--- src/rtl/uart_pkg.sv ---
// Shared definitions for the UART receive path: state encoding, frame size, default bit period.
package uart_pkg;

    typedef enum logic [2:0] {
        WAIT_IDLE = 3'd0,
        IDLE      = 3'd1,
        START     = 3'd2,
        DATA      = 3'd3,
        STOP      = 3'd4
    } rx_state_t;

    localparam int DATA_BITS            = 8;
    localparam int CLKS_PER_BIT_DEFAULT = 104;

endpackage

--- src/rtl/rx_sync.sv ---
// Two-flop synchronizer for an idle-high async line; both flops reset to 1.
module rx_sync (
    input  logic clk,
    input  logic rst,
    input  logic i_async,
    output logic o_sync
);

    logic r_meta;
    logic r_sync;

    always_ff @(posedge clk) begin
        if (rst) begin
            r_meta <= 1'b1;
            r_sync <= 1'b1;
        end else begin
            r_meta <= i_async;
            r_sync <= r_meta;
        end
    end

    assign o_sync = r_sync;

endmodule

--- src/rtl/uart_rx_bitstream.sv ---
// 8N1 receiver that emits each data bit as a one-cycle strobe, LSB first, marking bit 0 of each byte.
// Optional macro UART_RX_MAJORITY_VOTE_EN: 2-of-3 vote around mid-bit, decisions one cycle later.
//
// state     | meaning
// WAIT_IDLE | wait for CLKS_PER_BIT consecutive high samples before arming
// IDLE      | armed, waiting for a high->low edge
// START     | timing to mid start bit; high sample rejects the edge as a glitch
// DATA      | sample and strobe 8 data bits at mid-bit
// STOP      | check stop bit; low flags a framing error and re-enters WAIT_IDLE
module uart_rx_bitstream
    import uart_pkg::*;
#(
    parameter int CLKS_PER_BIT = CLKS_PER_BIT_DEFAULT
) (
    input  logic clk,
    input  logic rst,
    input  logic rx_pin,
    output logic rx_bit,
    output logic rx_bit_valid_now,
    output logic rx_byte_start,
    output logic rx_frame_err,
    output logic rx_busy
);

    localparam int HALF_BIT = CLKS_PER_BIT / 2;
    localparam int CNT_W    = $clog2(CLKS_PER_BIT);
    localparam int IDX_W    = $clog2(DATA_BITS);

    localparam logic [CNT_W-1:0] CNT_LAST = CNT_W'(CLKS_PER_BIT - 1);
    localparam logic [IDX_W-1:0] IDX_LAST = IDX_W'(DATA_BITS - 1);
`ifdef UART_RX_MAJORITY_VOTE_EN
    localparam logic [CNT_W-1:0] START_LAST = CNT_W'(HALF_BIT);
`else
    localparam logic [CNT_W-1:0] START_LAST = CNT_W'(HALF_BIT - 1);
`endif

    logic w_sync;
    logic w_sample;

    rx_state_t        r_state;
    rx_state_t        w_state_nxt;
    logic [CNT_W-1:0] r_cnt;
    logic [CNT_W-1:0] w_cnt_nxt;
    logic [IDX_W-1:0] r_bit_idx;
    logic [IDX_W-1:0] w_idx_nxt;
    logic             r_prev;
    logic             w_strobe;
    logic             w_err;
    logic             w_bit_nxt;

    logic r_bit;
    logic r_valid;
    logic r_byte_start;
    logic r_err;
    logic r_busy;

    rx_sync u_sync (
        .clk     (clk),
        .rst     (rst),
        .i_async (rx_pin),
        .o_sync  (w_sync)
    );

`ifdef UART_RX_MAJORITY_VOTE_EN
    // r_hist[1] is mid-1 and r_hist[0] is mid when the decision is taken at mid+1
    logic [1:0] r_hist;

    always_ff @(posedge clk) begin
        if (rst) begin
            r_hist <= 2'b11;
        end else begin
            r_hist <= {r_hist[0], w_sync};
        end
    end

    assign w_sample = (r_hist[1] & r_hist[0]) | (r_hist[1] & w_sync) | (r_hist[0] & w_sync);
`else
    assign w_sample = w_sync;
`endif

    always_comb begin
        w_state_nxt = r_state;
        w_cnt_nxt   = r_cnt + 1'b1;
        w_idx_nxt   = r_bit_idx;
        w_strobe    = 1'b0;
        w_err       = 1'b0;
        w_bit_nxt   = r_bit;
        case (r_state)
            WAIT_IDLE: begin
                if (!w_sync) begin
                    w_cnt_nxt = '0;
                end else if (r_cnt == CNT_LAST) begin
                    w_cnt_nxt   = '0;
                    w_state_nxt = IDLE;
                end
            end
            IDLE: begin
                w_cnt_nxt = '0;
                if (r_prev && !w_sync) begin
                    w_state_nxt = START;
                end
            end
            START: begin
                if (r_cnt == START_LAST) begin
                    w_cnt_nxt   = '0;
                    w_idx_nxt   = '0;
                    w_state_nxt = w_sample ? IDLE : DATA;
                end
            end
            DATA: begin
                if (r_cnt == CNT_LAST) begin
                    w_cnt_nxt = '0;
                    w_strobe  = 1'b1;
                    w_bit_nxt = w_sample;
                    if (r_bit_idx == IDX_LAST) begin
                        w_state_nxt = STOP;
                    end else begin
                        w_idx_nxt = r_bit_idx + 1'b1;
                    end
                end
            end
            STOP: begin
                if (r_cnt == CNT_LAST) begin
                    w_cnt_nxt = '0;
                    if (w_sample) begin
                        w_state_nxt = IDLE;
                    end else begin
                        w_err       = 1'b1;
                        w_state_nxt = WAIT_IDLE;
                    end
                end
            end
            default: begin
                w_cnt_nxt   = '0;
                w_state_nxt = WAIT_IDLE;
            end
        endcase
    end

    always_ff @(posedge clk) begin
        if (rst) begin
            r_state      <= WAIT_IDLE;
            r_cnt        <= '0;
            r_bit_idx    <= '0;
            r_prev       <= 1'b1;
            r_bit        <= 1'b0;
            r_valid      <= 1'b0;
            r_byte_start <= 1'b0;
            r_err        <= 1'b0;
            r_busy       <= 1'b0;
        end else begin
            r_state      <= w_state_nxt;
            r_cnt        <= w_cnt_nxt;
            r_bit_idx    <= w_idx_nxt;
            r_prev       <= w_sync;
            r_bit        <= w_bit_nxt;
            r_valid      <= w_strobe;
            r_byte_start <= w_strobe && (r_bit_idx == '0);
            r_err        <= w_err;
            r_busy       <= (w_state_nxt == START) || (w_state_nxt == DATA) ||
                            (w_state_nxt == STOP);
        end
    end

    assign rx_bit           = r_bit;
    assign rx_bit_valid_now = r_valid;
    assign rx_byte_start    = r_byte_start;
    assign rx_frame_err     = r_err;
    assign rx_busy          = r_busy;

endmodule

--- config.mk ---
export PLATFORM = ihp-sg13g2
export DESIGN_NAME = uart_rx_bitstream
export DESIGN_NICKNAME = d
export VERILOG_FILES = /design/src/rtl/uart_pkg.sv /design/src/rtl/rx_sync.sv /design/src/rtl/uart_rx_bitstream.sv
export SDC_FILE = /design/constraint.sdc
export NUM_CORES = 1
export LEC_CHECK = 0
export BUFFER_PORTS_ARGS = -buffer_cell sg13g2_buf_2
export CAP_MARGIN = 20
export CORE_AREA = 18 18 95 98
export CTS_BUF_LIST = sg13g2_buf_4 sg13g2_buf_8
export DETAILED_ROUTE_END_ITERATION = 16
export DIE_AREA = 0 0 113 116
export PLACE_DENSITY_LB_ADDON = 0.12
export RECOVER_POWER = 50
export SLEW_MARGIN = 30
export SYNTH_ARGS = -nofsm -noshare
export SYNTH_HDL_FRONTEND = slang
export SYNTH_SLANG_ARGS = --single-unit
--- constraint.sdc ---
create_clock -name clk -period 1.27 [get_ports clk]
set_input_delay 0.254 -clock clk [delete_from_list [all_inputs] [get_ports clk]]
set_output_delay 0.254 -clock clk [all_outputs]
set_load 0.05 [all_outputs]
--- ihp-sg13g2_excerpts/config.mk ---
# Excerpt of ihp-sg13g2/config.mk
# The design's config.mk overrides what is set with ?=.
export DONT_USE_CELLS += \
sg13g2_lgcp_1 \
sg13g2_sighold \
sg13g2_slgcp_1 \
sg13g2_dfrbp_2
export CORE_MARGIN ?= 17.5
export PLACE_DENSITY ?= 0.65
export MIN_ROUTING_LAYER    ?= Metal2
export MAX_ROUTING_LAYER    ?= Metal5
--- ihp-sg13g2_excerpts/tech.lef ---
# Excerpt of ihp-sg13g2/lef/sg13g2_tech.lef
LAYER Metal1
  TYPE ROUTING ;
  DIRECTION HORIZONTAL ;
  PITCH 0.42 ;
  WIDTH 0.16 ;
END Metal1
LAYER Metal2
  TYPE ROUTING ;
  DIRECTION VERTICAL ;
  PITCH 0.48 ;
  WIDTH 0.20 ;
END Metal2
LAYER Metal3
  TYPE ROUTING ;
  DIRECTION HORIZONTAL ;
  PITCH 0.42 ;
  WIDTH 0.20 ;
END Metal3
LAYER Metal4
  TYPE ROUTING ;
  DIRECTION VERTICAL ;
  PITCH 0.48 ;
  WIDTH 0.20 ;
END Metal4
LAYER Metal5
  TYPE ROUTING ;
  DIRECTION HORIZONTAL ;
  PITCH 0.42 ;
  WIDTH 0.20 ;
END Metal5
# Excerpt of ihp-sg13g2/lef/sg13g2_stdcell.lef
SITE CoreSite
  CLASS CORE ;
  SIZE 0.48 BY 3.78 ;
END CoreSite
--- ihp-sg13g2_excerpts/setRC.tcl ---
# Excerpt of ihp-sg13g2/setRC.tcl
# kohm/um and pF/um, for estimates until the routed wires are extracted.
set_layer_rc -layer Metal2 -resistance 2.53519E-03 -capacitance 1.69121E-04
set_layer_rc -layer Metal3 -resistance 1.54329E-03 -capacitance 1.82832E-04
set_layer_rc -layer Metal4 -resistance 6.31424E-04 -capacitance 1.66454E-04
set_layer_rc -layer Metal5 -resistance 6.84051E-04 -capacitance 8.57431E-05
set_wire_rc -signal -resistance 2.07259E-03 -capacitance 1.73072E-04
set_wire_rc -clock -resistance 2.48603E-03 -capacitance 1.44812E-04
--- ihp-sg13g2_excerpts/cells.lib ---
/* Parts of the Liberty data used for synthesis and timing (excerpt, values as in the source). It
   holds, for a selection of cell families, the type with the most total area after synthesis of run
   1. Some cells of the worst setup path after layout of run 1 are included. Some of that path's
   arcs have their delay table, with only the index points near the path's slews and loads.
   Everything else is left out. */
/* ihp-sg13g2/lib/sg13g2_stdcell_typ_1p20V_25C.lib */
library (sg13g2_stdcell_typ_1p20V_25C) {
  delay_model : table_lookup;
  capacitive_load_unit (1,pf);
  leakage_power_unit : "1pW";
  time_unit : "1ns";
  voltage_unit : "1V";
  nom_temperature : 25;
  nom_voltage : 1.2;
  operating_conditions (sg13g2_stdcell_typ_1p20V_25C) {
    process : 1;
    temperature : 25;
    voltage : 1.2;
  }
  lu_table_template (TIMING_DELAY_7x7ds1) {
    variable_1 : input_net_transition;
    variable_2 : total_output_net_capacitance;
  }
  cell (sg13g2_a21oi_1) {
    area : 9.072;
    cell_leakage_power : 114.477;
    pin (Y) {
      direction : "output";
      function : "!((A1*A2)+B1)";
    }
    pin (A1) {
      direction : "input";
      capacitance : 0.00301392;
    }
    pin (A2) {
      direction : "input";
      capacitance : 0.00304949;
    }
    pin (B1) {
      direction : "input";
      capacitance : 0.00287829;
    }
  }
  cell (sg13g2_and2_1) {
    area : 9.072;
    pin (X) {
      direction : "output";
      function : "(A*B)";
      timing () {
        related_pin : "B";
        timing_sense : positive_unate;
        timing_type : combinational;
        cell_rise (TIMING_DELAY_7x7ds1) {
          index_1 ("0.174, 0.3294");
          index_2 ("0.001, 0.0234");
          values ( \
            "0.12286, 0.19369", \
            "0.153264, 0.226618" \
          );
        }
      }
    }
    pin (A) {
      direction : "input";
      capacitance : 0.00254256;
    }
    pin (B) {
      direction : "input";
      capacitance : 0.00253612;
    }
  }
  cell (sg13g2_buf_1) {
    area : 7.2576;
    pin (X) {
      direction : "output";
      function : "A";
      timing () {
        related_pin : "A";
        timing_sense : positive_unate;
        timing_type : combinational;
        cell_fall (TIMING_DELAY_7x7ds1) {
          index_1 ("0.0186, 0.0966");
          index_2 ("0.001, 0.0234");
          values ( \
            "0.0526983, 0.107891", \
            "0.0854813, 0.142136" \
          );
        }
      }
    }
    pin (A) {
      direction : "input";
      capacitance : 0.00226339;
    }
  }
  cell (sg13g2_dfrbpq_1) {
    area : 48.9888;
    cell_leakage_power : 510.516;
    pin (Q) {
      direction : "output";
      function : "IQ";
      timing () {
        related_pin : "CLK";
        timing_sense : non_unate;
        timing_type : rising_edge;
        cell_rise (TIMING_DELAY_7x7ds1) {
          index_1 ("0.0186, 0.0966");
          index_2 ("0.001, 0.0234, 0.039");
          values ( \
            "0.156312, 0.221556, 0.264872", \
            "0.193883, 0.259702, 0.303134" \
          );
        }
      }
    }
    pin (CLK) {
      direction : "input";
      capacitance : 0.00276968;
    }
    pin (D) {
      direction : "input";
      capacitance : 0.00141962;
    }
    pin (RESET_B) {
      direction : "input";
      capacitance : 0.00508666;
    }
    ff (IQ,IQN) {
      clear : "RESET_B'";
      clocked_on : "CLK";
      next_state : "D";
    }
  }
  cell (sg13g2_nand3_1) {
    area : 9.072;
    pin (Y) {
      direction : "output";
      function : "!(A*B*C)";
      timing () {
        related_pin : "C";
        timing_sense : negative_unate;
        timing_type : combinational;
        cell_fall (TIMING_DELAY_7x7ds1) {
          index_1 ("0.0186, 0.0966, 0.174");
          index_2 ("0.001, 0.0234, 0.039");
          values ( \
            "0.0571511, 0.192513, 0.285443", \
            "0.0828929, 0.223763, 0.317191", \
            "0.099889, 0.250183, 0.344842" \
          );
        }
      }
    }
    pin (A) {
      direction : "input";
      capacitance : 0.00287977;
    }
    pin (B) {
      direction : "input";
      capacitance : 0.00300949;
    }
    pin (C) {
      direction : "input";
      capacitance : 0.00297917;
    }
  }
  cell (sg13g2_nor3_1) {
    area : 9.072;
    cell_leakage_power : 95.0841;
    pin (Y) {
      direction : "output";
      function : "!(A+B+C)";
    }
    pin (A) {
      direction : "input";
      capacitance : 0.00301098;
    }
    pin (B) {
      direction : "input";
      capacitance : 0.00302226;
    }
    pin (C) {
      direction : "input";
      capacitance : 0.00289876;
    }
  }
  cell (sg13g2_nor4_2) {
    area : 21.7728;
    pin (Y) {
      direction : "output";
      function : "!(A+B+C+D)";
      timing () {
        related_pin : "B";
        timing_sense : negative_unate;
        timing_type : combinational;
        cell_rise (TIMING_DELAY_7x7ds1) {
          index_1 ("0.0186, 0.0966, 0.174");
          index_2 ("0.001, 0.0468");
          values ( \
            "0.106402, 0.381209", \
            "0.131772, 0.407908", \
            "0.148284, 0.429142" \
          );
        }
      }
    }
    pin (A) {
      direction : "input";
      capacitance : 0.00575888;
    }
    pin (B) {
      direction : "input";
      capacitance : 0.00571716;
    }
    pin (C) {
      direction : "input";
      capacitance : 0.00567206;
    }
    pin (D) {
      direction : "input";
      capacitance : 0.00553397;
    }
  }
}
# The excerpt's cells in the synthesized netlist of run 1
[synth_cells_by_type]
columns = ["lib_cell", "count", "total_area_um2"]
rows = [
  ["dfrbpq_1", 21, 1028.8],
  ["a21oi_1", 13, 117.9],
  ["nor3_1", 9, 81.6],
  ["and2_1", 3, 27.2],
  ["nand3_1", 3, 27.2],
  ["nor4_2", 1, 21.8],
  ["buf_1", 1, 7.3],
  ["other types (22)", 66, 682.1],
  ["all cells", 117, 1994.0],
]

# Worst setup path after layout of run 1, arc by arc
# Extracted parasitics: loads include the wires, and delays are computed at the effective capacitance, not at the whole load.
[layout_path_start]
path_type = "register to register"
launch_clock_arrival_ns = 0.1948
[layout_path_arcs]
columns = ["lib_cell", "pins", "edges", "wire_delay_in_ns", "input_transition_ns", "load_cap_pF", "arc_delay_ns", "t_out_ns"]
rows = [
  ["dfrbpq_1", "CLK->Q", "rise->rise", 0.0000, 0.0443, 0.0224, 0.2311, 0.4259],
  ["nand3_1", "C->Y", "rise->fall", 0.0001, 0.0979, 0.0026, 0.0933, 0.5193],
  ["buf_1", "A->X", "fall->fall", 0.0000, 0.0582, 0.0217, 0.1208, 0.6401],
  ["nor4_2", "B->Y", "fall->rise", 0.0002, 0.0755, 0.0185, 0.2304, 0.8707],
  ["and2_1", "B->X", "rise->rise", 0.0004, 0.2134, 0.0069, 0.1494, 1.0205],
  ["and4_1", "D->X", "rise->rise", 0.0001, 0.0443, 0.0038, 0.1594, 1.1799],
]
[layout_capture]
arrival_time_ns = 1.1800
required_time_ns = 1.3458
setup_slack_ns = 0.1658

==> results by stage, run 1 <==
Status:
- The flow ran to the end, and the final reports show no timing, DRC or antenna violations.

STA:
- On the final layout, the worst clock skew is roughly 0.0028 ns.
- The number of pins exceeding their max-slew limit in the final report came to 0.
- The final critical-path required period is 1.10 ns.
- The achievable frequency is 906 MHz.
- Summed over all failing endpoints, the final setup total negative slack is 0 ns.
- The total setup violations reported at the end of the flow is 0.
- The post-route fraction of the period consumed by the critical path is around 87%.
- The slew at the pin closest to its max-slew limit is 0.271 ns.
- Measured against its own limit, the worst slew margin works out to 89.2%.
- The total count of hold-check failures in the final report is 0.
- Setup repair after global routing left no endpoint under its margin.
- The post-route worst setup slack is roughly 0.17 ns.
- The number of max-fanout violations in the final report is 0.

Logic synthesis:
- The sequential share of the synthesized area is 51.6%.
- The commonest register cell after synthesis is sg13g2_dfrbpq_1.
- Summing every instance area after synthesis gives 1990 um^2.
- Summing the areas of all compound-gate instances in the mapped netlist gives 11.0% of the synthesized area.
- For this run, the number of Yosys warnings is 1.
- After synthesis, the largest family of logic cells by area is simple AND/OR/NAND/NOR gates.
- Multiplexer cells account for 0% of the synthesized area.
- Dividing the synthesized area by the synthesized cell count gives roughly 17 um^2.
- The post-synthesis instance total is roughly 120.
- Synthesis inferred 21 register bits.
- In this run, distinct cell masters in the synthesized netlist total 29.
- Of the total synthesized cell area, the portion taken by XOR and XNOR cells is 4.37%.
- Summing the areas of all and, or, nand and nor instances in the mapped netlist gives between 20% and 30% of the synthesized area.

Worst setup path:
- The worst setup path is launched from a flop.
- The worst setup slack for register-to-register paths is 0.17 ns.
- The critical path is of the reg2reg type.
- Walking the worst path, the cells encountered are nand3_1 > buf_1 > nor4_2 > and2_1 > and4_1.
- The buffer and inverter count on the worst path is 1.
- The end of the worst register-to-register path is rx_byte_start.
- Data on the critical path is required at its endpoint by 1.35 ns.
- Data arrives at the worst endpoint at 1.18 ns.
- The library cell contributing the largest single delay on the critical path is sg13g2_dfrbpq_1.
- The startpoint identified for the worst register-to-register timing path is r_cnt[0].
- Measured in cells, the most critical reg-to-reg path has a length of 5.
- The worst-path maximum fanout is 6.
- The capturing element type of the critical path is a flop.
- The biggest cell delay along the critical path is 0.23 ns.
- The count of cell instances traversed by the critical path is 5.
- The cell family contributing the most delay on the critical path is simple AND/OR/NAND/NOR gates.

Final layout:
- The layout cell share with drive strength beyond 1 is 5.16%.
- Counting the fill cells in the layout gives between 300 and 400.
- After the last flow step, the layout net total stands at 157.
- Relative to the synthesized area, the layout overhead comes to 13.4%.
- 0 antenna diodes ended up in the layout.
- The design area is about 2300 um^2.

Min path:
- The startpoint identified for the worst hold timing path is rx_pin.
- The instance count along the most critical hold path is 2.
- The min-delay analysis places its worst path in the category in2reg.
- The end point of the most critical hold path is u_sync.r_meta.

Flow run:
- The tool flagged a number of max-cap violations equal to 0.

GRT:
- The overall overflow remaining after global route is 0.
- The via count of the first global-routing pass is 891.
- Entering global routing, the biggest net connects 9 pins.
- The number of antenna violations at the first check in global routing is 0.
- The overall routing resource usage is 3.43%.
- The first-pass GRT wire length is 4860 um.

Power:
- For this design the static power due to leakage is about 220 nW.
- The worst voltage drop across the vdd grid is 2520 uV.
- The sequential share of power is ~73%.
- The portion of total power attributed to combinational logic is 2.5%.
- Summed over all nets, the switching power comes to 0.183 mW.
- In this run switching power makes up 14.7% of total power.
- The internal portion of the total power is 1.06 mW.
- In this run the power density over the cells is about 550 nW/um^2.
- Per report_power, the clock group accounts for 24.8% of the total.

CTS:
- The number of buffers created by CTS is 5.
- The CTS clock-pin slew for the worst setup and hold paths is 0.04 ns.
- Post-CTS repair changed the size of 0 cells.
- The clock latency on the worst-skew pair is approximately 0.19 ns.
- Clock tree synthesis found a total of 21 sinks.
- In this run the number of H-tree levels came out at 2.
- The CTS root buffer is sg13g2_buf_4.
- TritonCTS built the clock tree.
- In this run the deepest clock path goes through 2 buffers.

Placed design:
- After legalization and detailed placement, the total HPWL measured 2260 um.
- At the placement stage, the worst setup path has a slack of 0.136 ns.
- The final weighted congestion in routability-driven placement is 0.468.
- The standard cell area after detailed placement is 2170 um^2.
- The count of buffers added on input and output ports is 7.

Die:
- The horizontal die dimension is 113 um.
- In this run the vertical extent of the chip is 116 um.
- The initial utilization of the core area, before any placement, comes to 34.6%.
- The cell row count is 20.
- The floorplan step defined a core boundary enclosing between 5000 and 6000 um^2.
- The count of inserted tapcells is 0.
- The overall die area is 13100 um^2.
- The count of pins on the block boundary is 8.

Route:
- The count of nets left with antenna violations once routing finished came out at 0.
- The number of detailed-routing iterations run before antenna repair is 4.
- Using the TritonRoute via totals, the vias-per-cell ratio works out to 5.63.
- The DRC violation total after the first TritonRoute iteration is 48.
- The sum of routed wire length over all layers is 2940 um.
- The via total after detailed routing is 872.
- The routed length per instance is around 19 um.
- The wire length on Metal4 is 42 um.
- After detailed routing, the wire length on Metal2 is 1470 um.
- The detailed-route DRC error count is 0.
- The wire length on Metal3 is 1430 um.
[Yosys cell counts, drive strengths merged, types with 4 or more instances]
library cell	number	area share, %
buf	4	3.5
nor3	9	4.1
nand2	7	2.5
or2	5	2.3
inv	6	1.6
a21oi	13	5.9
and4	4	2.9
o21ai	6	2.7
nand2b	5	2.3
nor2	8	2.9
dfrbpq	21	52
[sequential cells by signal, indices dropped and copies added (netlist names)]
register	cells
r_cnt	7
r_bit_idx	3
r_state	3
r_prev	1
rx_bit	1
rx_bit_valid_now	1
rx_busy	1
rx_byte_start	1
rx_frame_err	1
u_sync.o_sync	1
u_sync.r_meta	1
[cells by family (layout without fill, tap and decap cells)]
| logic type | count (synthesis) | count (layout) |
|---|---|---|
| compound gates | 23 | 23 |
| xor+xnor | 6 | 6 |
| buf+inv | 10 | 28 |
| flops | 21 | 21 |
| other cells | 1 | 21 |
| simple gates | 56 | 56 |
[layout make-up]
cell class | instances | area (um^2) | area share [%]
repair buffers | 14 | 103 | 4.57
flip-flops and latches | 21 | 1030 | 45.5
clock buffers | 5 | 72.6 | 3.21
clock inverters | 3 | 16.3 | 0.722
tie cells | 21 | 152 | 6.74
inverters | 6 | 32.7 | 1.44
multi-input cells | 85 | 855 | 37.8
[layer usage]
| metal | part of all wire [%] | vias to the layer above | global-route usage, % |
|---|---|---|---|
| Metal2 | 50 | 377 | 8.10 |
| Metal3 | 49 | 18 | 5.82 |
| Metal1 | - | 477 | - |
| Metal5 | 0 | - | 0 |
| Metal4 | 1.4 | 0 | 0 |
[metrics by stage]
stage	power [mW]	util (%)	instances	hold WS [ns]
floorplan	0.935	-	137	0.266
global placement	0.944	37.6	145	0.274
detailed placement	0.944	37.6	145	0.279
CTS	1.25	39.2	153	0.204
global route	1.28	39.2	155	0.213
finish	1.24	39.2	155	0.220
[power groups by stage]
stage                     combinational, mW  sequential (mW)  clock (mW)
after floorplan                      0.0234            0.912           0
after global placement               0.0303            0.913           0
after detailed placement             0.0301            0.914           0
after CTS                            0.0304            0.902       0.318
after global routing                 0.0353            0.903       0.340
final                                0.0304            0.902       0.308
[layout by cell type, fill, tap and decap left out, drive strengths merged]
cell and n:
dfrbpq 21, tiehi 21, buf 19, a21oi 13
inv 9, nor3 9, nor2 8, nand2 7
o21ai 6, or2 5, nand2b 5, and4 4
nand3 3, and2 3, xor2 3, xnor2 3
nand3b 2, or3 2, a22oi 2, nor2b 2
nand4 2, a21o 2, nor4 2, or4 2
[how the worst max path moves through the flow]
stage / startpoint / end / slack, ns
6_report: r_cnt[0] / rx_byte_start / 0.17
5_1_grt: r_cnt[0] / rx_byte_start / 0.05
4_1_cts: r_cnt[0] / rx_byte_start / 0.11
3_5_place_dp: r_cnt[0] / rx_byte_start / 0.14
3_3_place_gp: r_cnt[2] / rx_byte_start / 0.14
2_1_floorplan: r_cnt[2] / r_bit_idx[2] / 0.21
[what timing repair did]
item,in CTS,in global routing
setup buffers,0,2
setup endpoints to repair,0,2
hold buffers,0,0
No activity file was read; power rests on OpenSTA's default activity.
==> run 2: changes to the inputs <==
==> constraint.sdc (replaced) <==
create_clock -name clk -period 1.27 [get_ports clk]
set_input_delay 0.0635 -clock clk [delete_from_list [all_inputs] [get_ports clk]]
set_output_delay 0.0635 -clock clk [all_outputs]
set_load 0.05 [all_outputs]
==> results by stage, run 2 (same netlist as run 1, synthesis figures left out) <==
STA:
- The clock tree skew after final layout was 0.00420 ns (was 0.00276 ns).
- The achievable frequency is 865 MHz (was 906 MHz).
- The number of pins exceeding their max-slew limit in the final report was 0 (unchanged).
- The final critical-path required period is 1.16 ns (was 1.10 ns).
- The slew at the pin closest to its max-slew limit is 0.224 ns (was 0.271 ns).
- The worst slew slack as a fraction of its limit came to 91.1% (was 89.2%).
- The post-route fraction of the period consumed by the critical path was 91.0% (was 86.9%).
- The total setup violations reported at the end of the flow is 0 (unchanged).
- The sum of negative setup slack came to 0 ns (unchanged).
- Setup repair after global routing missed its margin: false (unchanged).
- The number of max-fanout violations in the final report came to 0 (unchanged).
- The total count of hold-check failures in the final report is 0 (unchanged).

Min path:
- The start point of the worst min-delay path is rx_pin (unchanged).
- The class of the worst hold path is in2reg (unchanged).

GRT:
- The via count of the first global-routing pass was 887 (was 891).
- The overall overflow remaining after global route was 0 (unchanged).
- The number of antenna violations at the first check in global routing is 0 (unchanged).
- The maximum number of pins on one net before global-route repair is 9 (unchanged).
- The first-pass GRT wire length is 5050 um (was 4860 um).
- The overall routing resource usage was 3.53% (was 3.43%).

Die:
- The overall die area came to 13100 um^2 (unchanged).
- The horizontal die dimension is 113 um (unchanged).
- The starting utilization of the core area came to 34.6% (unchanged).
- The count of pins on the block boundary came to 8 (unchanged).
- The height of the die is 116 um (unchanged).
- The core area came to 5770 um^2 (unchanged).
- The cell row count was 20 (unchanged).
- The count of inserted tapcells is 0 (unchanged).

Route:
- The residual antenna-violating net count after detailed routing was 0 (unchanged).
- The number of detailed-routing iterations run before antenna repair came to 4 (unchanged).
- The via total after detailed routing is 863 (was 872).
- The sum of routed wire length over all layers is 3060 um (was 2940 um).
- The detailed-route DRC error count is 0 (unchanged).
- The vias per cell was 5.64 (was 5.63).
- The DRC violation total after the first TritonRoute iteration was 57 (was 48).
- The routed length per instance was 20.0 um (was 19.0 um).

Final layout:
- The layout filler cell count came to 391 (was 381).
- The final antenna diode count was 0 (unchanged).
- The number of nets at the end of the flow is 155 (was 157).
- The number of flip-flops in the largest register came to 7 (unchanged).
- The layout overhead on the synthesized area is 12.7% (was 13.4%).
- Largest regs: r_cnt: 7 flops, r_bit_idx: 3 flops, r_state: 3 flops (unchanged).
- The largest register by flop count is r_cnt (unchanged).
- Top library cells by usage in the layout, fill and taps aside: sg13g2_dfrbpq_1 (21), sg13g2_tiehi (21), sg13g2_a21oi_1 (13), sg13g2_buf_1 (11) (was sg13g2_dfrbpq_1 (21), sg13g2_tiehi (21), sg13g2_a21oi_1 (13), sg13g2_buf_1 (13)).
- The layout cell share with drive strength beyond 1 was 5.88% (was 5.16%).

Power:
- The switching power as a share of total power is 14.6% (was 14.7%).
- The final total power was 1.24 mW (about the same).
- The reported net switching power was 0.181 mW (was 0.183 mW).
- The portion of total power attributed to the clock network is 24.7% (was 24.8%).
- The portion of total power attributed to combinational logic is 2.5% (about the same).
- The cell-internal power is 1.06 mW (about the same).
- The power per cell area is 551 nW/um^2 (was 549 nW/um^2).
- The sequential share of power is 72.9% (was 72.7%).
- The total leakage power came to 222 nW (about the same).
- The worst voltage drop across the vdd grid was 5320 uV (was 2520 uV).

CTS:
- The total clock sinks came to 21 (unchanged).
- The CTS clock-pin slew for the worst setup and hold paths is 0.04 ns (about the same).
- The number of buffers inserted by hold repair at cts is 0 (unchanged).
- The H-tree depth reported by CTS came to 2 (unchanged).
- The TritonCTS clock tree is built (unchanged).
- The number of buffers on the longest clock path came to 2 (unchanged).
- The CTS root buffer is sg13g2_buf_4 (unchanged).
- The number of buffers created by CTS was 5 (unchanged).
- The post-CTS setup repair buffer count is 0 (unchanged).
- The clock latency on the worst-skew pair was 0.19 ns (about the same).
- The post-CTS resize count is 0 (unchanged).

Worst setup path:
- The worst setup path startpoint is r_cnt[2] (was r_cnt[0]).
- The sort of element at the start of the critical path is a flop (unchanged).
- The data arrival time of the critical path came to 1.23 ns (was 1.18 ns).
- The data required time of the critical path is 1.34 ns (was 1.35 ns).
- Cells traversed along the worst timing path: nand3_1 > nor4_2 > and2_1 > and4_1 (was nand3_1 > buf_1 > nor4_2 > and2_1 > and4_1).
- The startpoint of the worst-slack reg-to-reg timing path is r_cnt[2] (was r_cnt[0]).
- The cell family contributing the most delay on the critical path is simple AND/OR/NAND/NOR gates (unchanged).
- The capturing element type of the critical path is a flop (unchanged).
- The worst-path maximum fanout is 5 (was 6).
- The buffer and inverter count on the worst path was 0 (was 1).
- The biggest cell delay along the critical path is 0.26 ns (was 0.23 ns).
- The critical path class is reg2reg (unchanged).
- The library cell contributing the largest single delay on the critical path was sg13g2_nor4_2 (was sg13g2_dfrbpq_1).

Status:
- Outcome: finished, final reports clean (unchanged).

Placed design:
- The count of input and output buffers is 7 (unchanged).
- The final weighted congestion in routability-driven placement is 0.472 (was 0.468).
- The post-DP HPWL was 2380 um (was 2260 um).

Flow run:
- The number of max-cap violations is 0 (unchanged).
-- run 2: cell count changes in the layout (fill, tap and decap cells not counted), sizes merged --
cell	previous run	this run
buf	19	17
-- run 2: final cells by class --
cell class              count  area (um^2)  share of cell area [%]
clock buffers               5         72.6                    3.23
clock inverters             3         16.3                   0.726
inverters                   6         32.7                    1.45
multi-input cells          85          856                    38.1
flip-flops and latches     21         1030                    45.8
tie cells                  21          152                    6.78
repair buffers             12         88.9                    3.95
-- run 2: worst paths after layout --
check | slack, ns | cells past startpoint | to
hold reg to reg | 0.29 | 1 | u_sync.o_sync
setup / recovery | 0.11 | 4 | rx_byte_start
hold / removal | 0.03 | 2 | u_sync.r_meta
setup reg to reg | 0.11 | 4 | rx_byte_start
-- run 2: power by group through the flow --
stage	combinational, mW	clock (mW)	sequential [mW]
final	0.0307	0.306	0.903
after global routing	0.0358	0.346	0.903
after CTS	0.0309	0.317	0.902
after detailed placement	0.0307	0	0.914
after global placement	0.0308	0	0.913
after floorplan	0.0234	0	0.912
-- run 2: per-layer routing --
layer	global-route usage, %	vias up	wire (um)
Metal4	0	0	15
Metal3	5.71	6	1430
Metal1	-	474	-
Metal5	0	-	0
Metal2	8.69	383	1620
-- run 2: stage by stage --
stage	hold slack (ns)	setup slack (ns)	instances	cell area, um^2	utilization [%]
after floorplan	0.169	0.207	137	2140	-
after global placement	0.227	0.124	145	2170	37.6
final	0.0316	0.114	153	2250	39.0
after detailed placement	0.229	0.139	145	2170	37.6
after global routing	0.0239	0.00472	153	2250	39.0
after CTS	0.0211	0.117	153	2260	39.2
==> run 3: changes to the inputs <==
--- a/config.mk
+++ b/config.mk
@@ -5,7 +5,7 @@
 export SDC_FILE = /design/constraint.sdc
 export NUM_CORES = 1
 export LEC_CHECK = 0
-export BUFFER_PORTS_ARGS = -buffer_cell sg13g2_buf_2
+export BUFFER_PORTS_ARGS = -buffer_cell sg13g2_buf_4
 export CAP_MARGIN = 20
 export CORE_AREA = 18 18 95 98
 export CTS_BUF_LIST = sg13g2_buf_4 sg13g2_buf_8
==> results by stage, run 3 (same netlist as run 1, synthesis figures left out) <==
Route:
- The vias per cell was 5.69 (was 5.64).
- The residual antenna-violating net count after detailed routing is 0 (unchanged).
- The via total after detailed routing came to 871 (was 863).
- The DRC violation total after the first TritonRoute iteration is 73 (was 57).
- The detailed-route DRC error count was 0 (unchanged).
- The sum of routed wire length over all layers was 2990 um (was 3060 um).
- The number of detailed-routing iterations run before antenna repair is 4 (unchanged).
- The routed length per instance is 19.5 um (was 20.0 um).

GRT:
- The Metal4 layer usage reported by global route is 0% (unchanged).
- The number of antenna violations at the first check in global routing is 0 (unchanged).
- The overall routing resource usage came to 3.55% (was 3.53%).
- The overall overflow remaining after global route is 0 (unchanged).
- The fraction of Metal3 tracks used by global routing came to 5.99% (was 5.71%).
- The first-pass GRT wire length is 5030 um (was 5050 um).
- The layer with the highest usage is Metal2 (unchanged).
- The via count of the first global-routing pass is 868 (was 887).
- The maximum number of pins on one net before global-route repair is 9 (unchanged).
- The global routing usage on Metal2 is 8.41% (was 8.69%).

Die:
- The horizontal die dimension was 113 um (unchanged).
- The starting utilization of the core area is 34.6% (unchanged).
- The cell row count was 20 (unchanged).
- The overall die area came to 13100 um^2 (unchanged).
- The count of inserted tapcells is 0 (unchanged).
- The count of pins on the block boundary is 8 (unchanged).
- The height of the die came to 116 um (unchanged).
- The core area is 5770 um^2 (unchanged).

Final layout:
- The largest register by flop count is r_cnt (unchanged).
- Largest regs: r_cnt: 7 flops, r_bit_idx: 3 flops, r_state: 3 flops (unchanged).
- The number of nets at the end of the flow was 155 (unchanged).
- The number of standard cells in the layout, taps in and fillers out came to 153 (unchanged).
- The final antenna diode count is 0 (unchanged).
- The layout overhead on the synthesized area is 13.0% (was 12.7%).
- The number of flip-flops in the largest register came to 7 (unchanged).
- Top library cells by usage in the layout, fill and taps aside: sg13g2_dfrbpq_1 (21), sg13g2_tiehi (21), sg13g2_a21oi_1 (13), sg13g2_buf_1 (11) (unchanged).
- The layout filler cell count came to 391 (unchanged).
- The layout cell share with drive strength beyond 1 is 5.88% (unchanged).
- The design area is 2250 um^2 (about the same).

Placed design:
- The post-DP HPWL came to 2360 um (was 2380 um).
- The standard cell area after detailed placement is 2210 um^2 (was 2170 um^2).
- The final weighted congestion in routability-driven placement is 0.469 (was 0.472).
- The instance count after placement with tap cells included is 145 (unchanged).
- The count of input and output buffers was 7 (unchanged).

Worst setup path:
- The capturing element type of the critical path was a flop (unchanged).
- The number of cells traversed by the worst register-to-register path is 5 (was 4).
- The critical path class is reg2reg (unchanged).
- The sort of element at the start of the critical path was a flop (unchanged).
- The worst-path maximum fanout is 5 (unchanged).
- The data arrival time of the critical path is 1.25 ns (was 1.23 ns).
- The worst setup slack for register-to-register paths came to 0.10 ns (was 0.11 ns).
- The startpoint of the worst-slack reg-to-reg timing path is r_cnt[2] (unchanged).
- The end of the worst register-to-register path is r_bit_idx[1] (was rx_byte_start).
- The data required time of the critical path was 1.35 ns (was 1.34 ns).

CTS:
- The H-tree depth reported by CTS is 2 (unchanged).
- The clock latency on the worst-skew pair was 0.19 ns (about the same).
- The CTS root buffer is sg13g2_buf_4 (unchanged).
- The post-CTS setup repair buffer count is 0 (unchanged).
- The number of buffers inserted by hold repair at cts is 0 (unchanged).
- The CTS clock-pin slew for the worst setup and hold paths is 0.05 ns (was 0.04 ns).
- The post-CTS resize count came to 0 (unchanged).
- The TritonCTS clock tree was built (unchanged).
- The number of buffers created by CTS is 5 (unchanged).
- The total clock sinks is 21 (unchanged).
- The number of buffers on the longest clock path is 2 (unchanged).

STA:
- The post-route fraction of the period consumed by the critical path is 92.0% (was 91.0%).
- The total setup violations reported at the end of the flow is 0 (unchanged).
- The final critical-path required period was 1.17 ns (was 1.16 ns).
- The number of pins exceeding their max-slew limit in the final report is 0 (unchanged).
- Setup repair after global routing missed its margin: false (unchanged).
- The clock tree skew after final layout came to 0.00417 ns (was 0.00420 ns).
- The total count of hold-check failures in the final report was 0 (unchanged).
- The achievable frequency is 855 MHz (was 865 MHz).
- The worst hold slack after final layout is 0.0469 ns (was 0.0316 ns).
- The worst slew slack as a fraction of its limit was 90.3% (was 91.1%).
- The number of max-fanout violations in the final report is 0 (unchanged).
- The sum of negative setup slack is 0 ns (unchanged).
- The slew at the pin closest to its max-slew limit is 0.243 ns (was 0.224 ns).

Power:
- The worst voltage drop across the vdd grid is 2260 uV (was 5320 uV).
- The total leakage power is 221 nW (was 222 nW).
- The power per cell area is 550 nW/um^2 (was 551 nW/um^2).
- The final total power came to 1.24 mW (about the same).

Min path:
- The class of the worst hold path was in2reg (unchanged).
- The instance count along the most critical hold path is 2 (unchanged).
- The start point of the worst min-delay path is rx_pin (unchanged).
- The end point of the most critical hold path is u_sync.r_meta (unchanged).

Status:
- Outcome: finished, final reports clean (unchanged).

Flow run:
- The number of max-cap violations was 0 (unchanged).
run 3: cell count changes in the layout (fill, tap and decap cells not counted):
cell | previous run | this run
sg13g2_buf_2 | 1 | 0
sg13g2_buf_4 | 5 | 6
run 3: layout make-up:
cell class / instances / area [um^2] / area share (%)
multi-input cells: 85 / 856 / 38.0
repair buffers: 12 / 94.3 / 4.19
clock buffers: 5 / 72.6 / 3.22
flip-flops and latches: 21 / 1030 / 45.7
inverters: 6 / 32.7 / 1.45
clock inverters: 3 / 16.3 / 0.725
tie cells: 21 / 152 / 6.76
run 3: stage by stage:
step | utilization, % | setup WS [ns]
finish | 39.1 | 0.101
global route | 39.1 | 0.00930
CTS | 39.8 | 0.105
detailed placement | 38.3 | 0.120
global placement | 38.3 | 0.159
floorplan | - | 0.207
run 3: how the worst max path moves through the flow:
stage,from,end
3_5_place_dp,r_cnt[2],r_bit_idx[1]
6_report,r_cnt[2],r_bit_idx[1]
2_1_floorplan,r_cnt[2],r_bit_idx[2]
4_1_cts,r_cnt[2],r_bit_idx[1]
5_1_grt,r_cnt[2],r_bit_idx[1]
3_3_place_gp,r_cnt[2],r_bit_idx[2]
run 3: routing by layer:
layer,vias up,part of all wire [%],wire length (um)
Metal5,-,0,0
Metal4,0,2.2,67
Metal3,17,44,1330
Metal2,380,53,1600
Metal1,474,-,-
run 3: report_power, final:
group / total (mW) / internal [mW] / switching [mW]
Clock: 0.305 / 0.152 / 0.152
Combinational: 0.0313 / 0.0110 / 0.0203
Sequential: 0.903 / 0.895 / 0.00741
run 3: worst max-delay path, stage by stage, from the launching register on:
cell	delay [ns]
sg13g2_dfrbpq_1	0.24
sg13g2_nand3_1	0.24
sg13g2_nor4_2	0.23
sg13g2_buf_1	0.15
sg13g2_nand3_1	0.09
sg13g2_a21o_1	0.11
